<file path="src/rtl/key_conditioner_pkg.sv">
// key_pkg: key codes, FSM states and default debounce length for key_conditioner
package key_pkg;
  localparam int DEBOUNCE_DEFAULT = 250000;
  localparam logic [2:0] KEY_I1 = 3'd0;
  localparam logic [2:0] KEY_I2 = 3'd1;
  localparam logic [2:0] KEY_I3 = 3'd2;
  localparam logic [2:0] KEY_I4 = 3'd3;
  localparam logic [2:0] KEY_ENTER = 3'd4;
  localparam logic [2:0] KEY_NONE = 3'd7;
  typedef enum logic {IDLE, HELD} state_t;
  // Lowest-index set bit wins, so I1 beats every other key
  function automatic logic [2:0] first_key(input logic [4:0] ev);
    first_key = KEY_NONE;
    for (int i = 4; i >= 0; i--)
      if (ev[i]) first_key = 3'(i);
  endfunction
endpackage

</file>
<file path="src/rtl/key_conditioner_if.sv">
// key_conditioner_if: raw button levels in, conditioned press pulses and status out
interface key_conditioner_if;
  logic I1_raw, I2_raw, I3_raw, I4_raw, enter_raw;
  logic I1, I2, I3, I4, enter;
  logic [2:0] key_code;
  logic key_valid;
  logic busy;
  modport master (
    output I1_raw, I2_raw, I3_raw, I4_raw, enter_raw,
    input  I1, I2, I3, I4, enter, key_code, key_valid, busy
  );
  modport slave (
    input  I1_raw, I2_raw, I3_raw, I4_raw, enter_raw,
    output I1, I2, I3, I4, enter, key_code, key_valid, busy
  );
endinterface

</file>
<file path="src/rtl/key_conditioner_debounce_cell.sv">
// debounce_cell: 2-flop synchroniser plus counter debounce for one button
module debounce_cell #(
  parameter int DEBOUNCE_CYCLES = 250000
) (
  input  logic clk,
  input  logic reset,
  input  logic raw,
  output logic stable,
  output logic rise
);
  localparam int CW = $clog2(DEBOUNCE_CYCLES + 1);
  logic [1:0] r_sync;
  logic [CW-1:0] r_cnt;
  logic r_stable, r_rise;
  logic w_diff, w_flip;
  assign w_diff = r_sync[1] ^ r_stable;
  assign w_flip = w_diff && (r_cnt == CW'(DEBOUNCE_CYCLES - 1));
  // Any sample matching the stable level restarts the count; a full run of differing samples flips it
  always_ff @(posedge clk) begin
    if (reset) begin
      r_sync <= '0;
      r_cnt <= '0;
      r_stable <= 1'b0;
      r_rise <= 1'b0;
    end else begin
      r_sync <= {r_sync[0], raw};
      r_cnt <= (!w_diff || w_flip) ? '0 : r_cnt + 1'b1;
      r_stable <= r_stable ^ w_flip;
      r_rise <= w_flip & ~r_stable;
    end
  end
  assign stable = r_stable;
  assign rise = r_rise;
endmodule

</file>
<file path="src/rtl/key_conditioner.sv">
// key_conditioner: debounces five buttons and accepts one press at a time as a pulse plus code
module key_conditioner
  import key_pkg::*;
#(
  parameter int DEBOUNCE_CYCLES = DEBOUNCE_DEFAULT
) (
  input logic clk,
  input logic reset,
  key_conditioner_if.slave bus
);
  logic [4:0] w_raw, w_stable, w_rise, w_pulse, r_pulse;
  logic [2:0] w_code, r_code;
  logic w_hit, r_valid;
  state_t r_state, w_next;
  assign w_raw = {bus.enter_raw, bus.I4_raw, bus.I3_raw, bus.I2_raw, bus.I1_raw};
  for (genvar i = 0; i < 5; i++) begin : g_cell
    debounce_cell #(.DEBOUNCE_CYCLES(DEBOUNCE_CYCLES)) u_cell (
      .clk(clk),
      .reset(reset),
      .raw(w_raw[i]),
      .stable(w_stable[i]),
      .rise(w_rise[i])
    );
  end
  // Accept a press only when idle; stay locked until every key has debounced back to released
  always_comb begin
    w_hit = (r_state == IDLE) && (|w_rise);
    w_code = w_hit ? first_key(w_rise) : r_code;
    w_pulse = w_hit ? (5'b1 << w_code) : 5'b0;
    w_next = w_hit ? HELD : ((r_state == HELD) && !(|w_stable)) ? IDLE : r_state;
  end
  // FSM state register
  always_ff @(posedge clk) begin
    if (reset) r_state <= IDLE;
    else r_state <= w_next;
  end
  // Registered outputs so nothing combinational reaches the ports
  always_ff @(posedge clk) begin
    if (reset) begin
      r_pulse <= '0;
      r_valid <= 1'b0;
      r_code <= KEY_NONE;
    end else begin
      r_pulse <= w_pulse;
      r_valid <= w_hit;
      r_code <= w_code;
    end
  end
  assign {bus.enter, bus.I4, bus.I3, bus.I2, bus.I1} = r_pulse;
  assign bus.key_valid = r_valid;
  assign bus.key_code = r_code;
  assign bus.busy = (r_state == HELD);
endmodule

</file>
<file path="src/flat_wrapper.sv">
// flat-port wrapper written by rule: the top's interface ports become plain ports
module key_conditioner_flat import key_pkg::*;
#(
  parameter int DEBOUNCE_CYCLES = DEBOUNCE_DEFAULT
)
  (clk, reset, bus_I1_raw, bus_I2_raw, bus_I3_raw, bus_I4_raw, bus_enter_raw, bus_I1, bus_I2, bus_I3, bus_I4, bus_enter, bus_key_code, bus_key_valid, bus_busy);
  key_conditioner_if bus_i ();
  input logic clk;
  input logic reset;
  input wire logic [$bits(bus_i.I1_raw)-1:0] bus_I1_raw;
  input wire logic [$bits(bus_i.I2_raw)-1:0] bus_I2_raw;
  input wire logic [$bits(bus_i.I3_raw)-1:0] bus_I3_raw;
  input wire logic [$bits(bus_i.I4_raw)-1:0] bus_I4_raw;
  input wire logic [$bits(bus_i.enter_raw)-1:0] bus_enter_raw;
  output wire logic [$bits(bus_i.I1)-1:0] bus_I1;
  output wire logic [$bits(bus_i.I2)-1:0] bus_I2;
  output wire logic [$bits(bus_i.I3)-1:0] bus_I3;
  output wire logic [$bits(bus_i.I4)-1:0] bus_I4;
  output wire logic [$bits(bus_i.enter)-1:0] bus_enter;
  output wire logic [$bits(bus_i.key_code)-1:0] bus_key_code;
  output wire logic [$bits(bus_i.key_valid)-1:0] bus_key_valid;
  output wire logic [$bits(bus_i.busy)-1:0] bus_busy;
  assign bus_i.I1_raw = bus_I1_raw;
  assign bus_i.I2_raw = bus_I2_raw;
  assign bus_i.I3_raw = bus_I3_raw;
  assign bus_i.I4_raw = bus_I4_raw;
  assign bus_i.enter_raw = bus_enter_raw;
  assign bus_I1 = bus_i.I1;
  assign bus_I2 = bus_i.I2;
  assign bus_I3 = bus_i.I3;
  assign bus_I4 = bus_i.I4;
  assign bus_enter = bus_i.enter;
  assign bus_key_code = bus_i.key_code;
  assign bus_key_valid = bus_i.key_valid;
  assign bus_busy = bus_i.busy;
  key_conditioner #(.DEBOUNCE_CYCLES(DEBOUNCE_CYCLES)) u_core (.clk(clk), .reset(reset), .bus(bus_i));
endmodule
</file>
<file path="config.mk">
export PLATFORM = ihp-sg13g2
export DESIGN_NAME = key_conditioner_flat
export DESIGN_NICKNAME = d
export VERILOG_FILES = /design/src/rtl/key_conditioner_pkg.sv /design/src/rtl/key_conditioner_if.sv /design/src/rtl/key_conditioner_debounce_cell.sv /design/src/rtl/key_conditioner.sv /design/src/flat_wrapper.sv
export SDC_FILE = /design/constraint.sdc
export NUM_CORES = 1
export LEC_CHECK = 0
export ABC_AREA = 0
export BUFFER_PORTS_ARGS = -buffer_cell sg13g2_buf_1
export CORE_ASPECT_RATIO = 1.5
export CORE_MARGIN = 18
export CORE_UTILIZATION = 60
export CTS_BUF_LIST = sg13g2_buf_16
export DETAILED_ROUTE_END_ITERATION = 10
export PLACE_DENSITY = 0.88
export RECOVER_POWER = 100
export SETUP_SLACK_MARGIN = 0.4
export SYNTH_ARGS = -nofsm -noshare
export SYNTH_HDL_FRONTEND = slang
export SYNTH_SLANG_ARGS = --single-unit
</file>
<file path="constraint.sdc">
create_clock -name clk -period 1.5 [get_ports clk]
set_clock_uncertainty 0.2 [all_clocks]
set_input_delay 0.3 -clock clk [delete_from_list [all_inputs] [get_ports clk]]
set_output_delay 0.3 -clock clk [all_outputs]
set_load 0.1 [all_outputs]
</file>
==> impl_metrics.yaml, run 1 <==
global_route:
  grt_overflow: 0
  grt_use_metal4: 0.0564
  grt_util_metal3: 0.180
  busiest_layer: "Metal2"
  grt_pass1_vias: 6558
  grt_use_total: 0.161
  grt_pass1_wl_um: 51800
  antenna_found_initial: 0
  grtUsagemetal2: 0.447
  grt_max_degree: 17
yosys:
  ys_seq_area_frac: 0.532
  postSynthAreaPerCell_um2: 17.5
  yosysWarnings: 1
  synth_cell_types: 28
  synth_compound_area_frac: 0.0143
  synth_seq_cells: 120
  synth_mux_area_frac: 0.0197
  netlist_instances: 630
  netlist_area_um2: 11000
  yosys.area_share.simple: 0.267
  synth_xor_area_frac: 0.106
  synth_comb_area_leader: "simple AND/OR/NAND/NOR gates"
flow_run:
  drv_cap: 0
sta:
  slew_violations: 0
  rsz0062_at_grt: "yes"
  worst_pin_slew_ns: 0.430
  whs_ns: 0.0921
  drv_fanout: 1
  postLayoutSetupSlackWorst_ns: -0.333
  max-slew-margin-rel: 0.829
  setup_tns_ns: -9.16
  fin_crit_ns: 1.83
  min_period_over_period: 1.22
  finalHoldViolCount: 0
  setup_violations: 67
  max_clock_freq_mhz: 546
worst_setup_path:
  crit_required_ns: 1.47
  worst-path-max-fanout: 4
  critPathLaunchType: "flip-flop"
  cp.arrival_ns: 1.80
  slowest_stage: "nand4_1"
  cp-end-kind: "flip-flop"
  critical_path.cell_chain: "buf_1 -> nor2_1 -> nand4_1 -> nor4_2 -> buf_4 -> mux2_1"
  crit_type: "reg -> reg"
  crit_path_max_incr_delay_ns: 0.34
hold_path:
  hold_class: "reg -> reg"
floorplanning:
  dieArea_um2: 29700
  coreArea_um2: 17900
  die_x_um: 147
  taps: 0
  die_h_um: 202
  initial_core_util: 0.616
  ioPinCount: 17
  row_count: 43
placed_design:
  dpl.hpwl_um: 12600
  io_buffers: 16
  place_congestion: 0.461
clocking:
  clk_pin_slew_ns: 0.02
  clock_tree.root_cell: "buf_16"
  clk_path_buf_depth: 3
  cts-htree-levels: 5
  cts_buffers: 49
  cts_tree: "done"
  clock_latency_ns: 0.29
  cts_sinks: 120
pwr:
  total_leakage_power_nw: 254
  power-per-cell-area_nw_per_um2: 639
  power_mw: 11.2
  p_seq_frac: 0.390
  switching_share: 0.183
  clkPwrFrac: 0.595
  p_switching_mw: 2.05
  ir_drop_mv: 11.5
  p_int_mw: 9.15
  p_comb_frac: 0.016
routing:
  vias: 7853
  vias_per_cell: 8.05
  wl_um: 51000
  postRouteAntennaNets: 0
  drc_errors: 0
  drt-initial-drc-count: 1231
  drt_pass1_iterations: 5
  wl_per_cell_um: 52.3
final_layout:
  area_growth_pct: 58.7
  antenna_cells: 0
  fill_cells: 160
  post-route-util: 0.977
  nNetsFinal: 972
  drive_gt1_frac: 0.381
run_status:
  status: "finished, violations left"
  failed_checks: "fanout limit, setup timing"
==> registers in the layout, summed over array words and instances, names as in the netlist <==
register and flops:
u_core.g_cell.u_cell.r_cnt 90, u_core.g_cell.u_cell.stable 5, u_core.bus.key_code 3, u_core.g_cell.u_cell.r_sync 10, u_core.bus.busy 1, u_core.g_cell.u_cell.rise 5
u_core.bus.key_valid 1, u_core.r_pulse 5
==> power by group through the flow <==
stage          Sequential (mW)  Combinational (mW)  Clock, mW
3_3_place_gp              4.38              0.0803          0
3_5_place_dp              4.38              0.0822          0
2_1_floorplan             4.38              0.0706          0
6_report                  4.36               0.175       6.66
5_1_grt                   4.36               0.178       6.73
4_1_cts                   4.36               0.102       6.29
==> cells by family (layout without fill, tap and decap cells) <==
family	Yosys count	in the layout
buffers and inverters	86	312
DFF	120	120
AOI/OAI and AO/OA	17	17
and+or+nand+nor	313	313
other	1	120
muxes	12	12
xor gates and xnor gates	81	81
==> worst paths after layout <==
| path | cells after the start | to | startpoint | slack [ns] |
|---|---|---|---|---|
| setup reg to reg | 6 | u_core.g_cell[4].u_cell.stable$_SDFF_PP0_ | u_core.g_cell[4].u_cell.r_cnt[9]$_SDFF_PP0_ | -0.33 |
| hold reg to reg | 1 | u_core.g_cell[4].u_cell.r_sync[1]$_SDFF_PP0_ | u_core.g_cell[4].u_cell.r_sync[0]$_SDFF_PP0_ | 0.09 |
| hold / removal | 1 | u_core.g_cell[4].u_cell.r_sync[1]$_SDFF_PP0_ | u_core.g_cell[4].u_cell.r_sync[0]$_SDFF_PP0_ | 0.09 |
| setup / recovery | 6 | u_core.g_cell[4].u_cell.stable$_SDFF_PP0_ | u_core.g_cell[4].u_cell.r_cnt[9]$_SDFF_PP0_ | -0.33 |
==> synthesized netlist by cell type <==
cell        n  area share
a21o_1      1      0.0011
a21oi_1    11      0.0090
and3_1      6      0.0069
and4_1      5      0.0066
buf_1      36       0.024
buf_2       9      0.0074
buf_4       4      0.0053
buf_8       3      0.0064
dfrbpq_1  120        0.53
inv_1      34       0.017
mux2_1     12       0.020
nand2_1    26       0.017
nand2b_1    2      0.0016
nand3_1    25       0.021
nand3b_1    2      0.0023
nand4_1    26       0.026
nor2_1     53       0.035
nor2b_1    24       0.020
nor3_1     86       0.071
nor4_1     44       0.043
nor4_2      2      0.0039
o21ai_1     5      0.0041
or2_1       1     0.00082
or3_1       5      0.0057
or4_1       6      0.0079
tiehi       1     0.00066
xnor2_1    63       0.083
xor2_1     18       0.024
==> per-stage QoR <==
stage                     std cells  setup slack [ns]  instance area (µm²)
after floorplan                 749             0.205                12600
after global placement          768             0.109                12500
after detailed placement        768           0.00822                12500
after CTS                       933             0.144                16900
after global routing            975            -0.318                17500
final                           975            -0.333                17500
==> layout by cell type, fill, tap and decap left out, drive strengths merged, types with 5 or more instances in the layout <==
master / instances
or4: 6
nand3: 25
tiehi: 120
a21oi: 11
xnor2: 63
buf: 261
nor4: 46
nand2: 26
dfrbpq: 120
nor2b: 24
mux2: 12
nor2: 53
o21ai: 5
dlygate4sd3: 5
nor3: 86
and3: 6
and4: 5
xor2: 18
nand4: 26
inv: 46
or3: 5
==> critical path: cells and delay by family, from the launching register on <==
family        cells  cell delay, ns
mux               1            0.20
simple gates      3            0.81
flops             1            0.19
buf+inv           2            0.30
==> routing by layer <==
layer   share of wire  wire length, µm
Metal2           0.39            19900
Metal5         0.0078              398
Metal3           0.32            16300
Metal4           0.28            14400
==> area by class of cell <==
type,count,area (µm²),share of cell area
Sequential cell,120,6010,0.343
Timing Repair Buffer,217,2570,0.146
Clock inverter,12,65.3,0.00373
Multi-Input combinational cell,423,5610,0.320
Tie cell,120,871,0.0497
Inverter,34,185,0.0106
Clock buffer,49,2220,0.127
==> repair_timing <==
action | in CTS | in global routing
endpoints found under the hold margin | 5 | 0
resized for setup | 236 | 76
pin swaps | 79 | 45
hold buffers | 5 | 0
setup endpoints to repair | 117 | 117
cloned | 0 | 0
setup buffers | 99 | 42
(Power assumes the default switching activity.)
==> inputs of run 2 (changes only) <==
--- a/config.mk
+++ b/config.mk
@@ -9,10 +9,10 @@
 export BUFFER_PORTS_ARGS = -buffer_cell sg13g2_buf_1
 export CORE_ASPECT_RATIO = 1.5
 export CORE_MARGIN = 18
-export CORE_UTILIZATION = 60
+export CORE_UTILIZATION = 51
 export CTS_BUF_LIST = sg13g2_buf_16
 export DETAILED_ROUTE_END_ITERATION = 10
-export PLACE_DENSITY = 0.88
+export PLACE_DENSITY = 0.78
 export RECOVER_POWER = 100
 export SETUP_SLACK_MARGIN = 0.4
 export SYNTH_ARGS = -nofsm -noshare
==> impl_metrics.yaml, run 2 (synthesized netlist as in run 1, its figures left out) <==
run_status:
  status: "finished, violations left"
  failed_checks: "fanout limit"
clocking:
  cts-htree-levels: 5
  cts_sinks: 120
  cts_tree: "done"
  clock_latency_ns: 0.29
  cts_buffers: 49
  clk_path_buf_depth: 3
  clock_tree.root_cell: "buf_16"
  clk_pin_slew_ns: 0.02
pwr:
  p_comb_frac: 0.011
  p_seq_frac: 0.402
  switching_share: 0.158
  power-per-cell-area_nw_per_um2: 635
  total_leakage_power_nw: 433
  clkPwrFrac: 0.587
  ir_drop_mv: 12.1
  p_switching_mw: 1.71
  p_int_mw: 9.13
worst_setup_path:
  crit_type: "reg -> reg"
  reg2reg_slack_ns: 0.03
  rr_worst_depth: 6
  cp.arrival_ns: 1.40
  reg2reg_from: "u_core.g_cell[1].u_cell.r_cnt[7]$_SDFF_PP0_"
  r2r-end: "u_core.g_cell[1].u_cell.r_cnt[17]$_SDFF_PP0_"
  cp-end-kind: "flip-flop"
  worst-path-max-fanout: 5
  crit_required_ns: 1.43
  critPathLaunchType: "flip-flop"
sta:
  slew_violations: 0
  setup_tns_ns: 0
  max_clock_freq_mhz: 682
  min_period_over_period: 0.977
  finalHoldViolCount: 0
  rsz0062_at_grt: "yes"
  setup_violations: 0
  drv_fanout: 1
  max-slew-margin-rel: 0.822
  fin_crit_ns: 1.47
  worst_pin_slew_ns: 0.446
routing:
  postRouteAntennaNets: 0
  drt-initial-drc-count: 637
  drt_pass1_iterations: 5
  wl_per_cell_um: 30.5
  vias_per_cell: 6.41
  vias: 6309
  drc_errors: 0
  wl_um: 30000
hold_path:
  whs_path_depth: 1
  worstHoldStart: "u_core.g_cell[4].u_cell.r_sync[0]$_SDFF_PP0_"
  hold_class: "reg -> reg"
  hold-path-endpoint: "u_core.g_cell[4].u_cell.r_sync[1]$_SDFF_PP0_"
floorplanning:
  initial_core_util: 0.520
  dieArea_um2: 33800
  taps: 0
  die_h_um: 216
  ioPinCount: 17
  coreArea_um2: 21200
  row_count: 47
  die_x_um: 156
placed_design:
  place_congestion: 0.462
  dpl.hpwl_um: 12600
  dp.cells: 774
  io_buffers: 16
final_layout:
  final_cell_mix: "buf_1 (154), tiehi (120), dfrbpq_2 (65), xnor2_1 (63), nor3_2 (58)"
  nNetsFinal: 981
  largest-register: "u_core.g_cell.u_cell.r_cnt"
  antenna_cells: 0
  post-route-util: 0.804
  final-instance-count-excl-fill: 984
  reg_top3: "u_core.g_cell.u_cell.r_cnt (90), u_core.g_cell.u_cell.r_sync (10)"
  largest_reg_flops: 90
  final_common_cell: "buf_1"
  area_growth_pct: 54.5
  drive_gt1_frac: 0.315
global_route:
  grt_overflow: 0
  antenna_found_initial: 0
  grt_pass1_wl_um: 38300
  grt_pass1_vias: 5633
  grt_use_total: 0.0990
  grt_max_degree: 17
flow_run:
  drv_cap: 0
==> run 2: changes by cell type in the layout (fill, tap and decap cells not counted), sizes merged <==
cell and change:
buf +8, dlygate4sd1 +1
==> run 2: metal layers <==
metal,up-vias,GRT usage,wire [µm]
Metal4,8,0.0119,3270
Metal2,3006,0.288,17300
Metal1,2852,-,-
Metal3,443,0.114,9400
Metal5,-,0,48
==> run 2: stage by stage <==
stage | setup WS, ns | hold WS, ns | cell area (µm²) | power (mW)
5_1_grt | -0.00564 | 0.0551 | 17100 | 11.0
6_report | 0.0346 | 0.0604 | 17100 | 10.8
3_5_place_dp | 0.0579 | 0.0530 | 12500 | 4.46
2_1_floorplan | 0.205 | 0.0464 | 12600 | 4.45
3_3_place_gp | 0.0995 | 0.0491 | 12500 | 4.46
4_1_cts | 0.163 | 0.0574 | 16500 | 10.8
==> run 2: power groups by stage <==
stage          registers [mW]  logic (mW)  clock network (mW)
6_report                 4.36       0.120                6.36
5_1_grt                  4.36       0.134                6.55
4_1_cts                  4.36      0.0969                6.29
3_5_place_dp             4.38      0.0808                   0
3_3_place_gp             4.38      0.0789                   0
2_1_floorplan            4.38      0.0706                   0
==> run 2: how the worst max path moves through the flow <==
stage / slack [ns] / start / endpoint
global placement: 0.1 / u_core.g_cell[2].u_cell.r_cnt[0]$_SDFF_PP0_ / u_core.g_cell[2].u_cell.r_cnt[7]$_SDFF_PP0_
finish: 0.03 / u_core.g_cell[1].u_cell.r_cnt[7]$_SDFF_PP0_ / u_core.g_cell[1].u_cell.r_cnt[17]$_SDFF_PP0_
detailed placement: 0.06 / u_core.g_cell[1].u_cell.r_cnt[2]$_SDFF_PP0_ / u_core.g_cell[1].u_cell.r_cnt[12]$_SDFF_PP0_
CTS: 0.16 / u_core.g_cell[3].u_cell.r_cnt[13]$_SDFF_PP0_ / u_core.g_cell[3].u_cell.r_cnt[5]$_SDFF_PP0_
global route: -0.006 / u_core.g_cell[1].u_cell.r_cnt[9]$_SDFF_PP0_ / u_core.g_cell[1].u_cell.r_cnt[17]$_SDFF_PP0_
floorplan: 0.20 / u_core.g_cell[3].u_cell.r_cnt[9]$_SDFF_PP0_ / u_core.g_cell[3].u_cell.r_cnt[10]$_SDFF_PP0_
==> run 2: critical path, cell delays in order, from the launching register on <==
cell and delay [ns]:
dfrbpq_2 0.20, nand4_1 0.19, buf_1 0.13, nor4_2 0.11
buf_2 0.14, mux2_1 0.20, nor4_2 0.13
==> run 2: repair_timing <==
item                       4_1_cts  5_1_grt
pin swaps                       64       79
setup endpoints to repair      116      114
setup buffers                   82       62
hold buffers                     5        0
hold endpoints to repair         5        0
gates resized for setup        184      125
==> run 2: cell type report <==
| type | instances | area [µm²] |
|---|---|---|
| Inverter | 34 | 185 |
| Timing Repair Buffer | 226 | 2280 |
| Sequential cell | 120 | 6000 |
| Clock buffer | 49 | 2220 |
| Fill cell | 658 | 4160 |
| Clock inverter | 12 | 65.3 |
| Tie cell | 120 | 871 |
| Multi-Input combinational cell | 423 | 5450 |
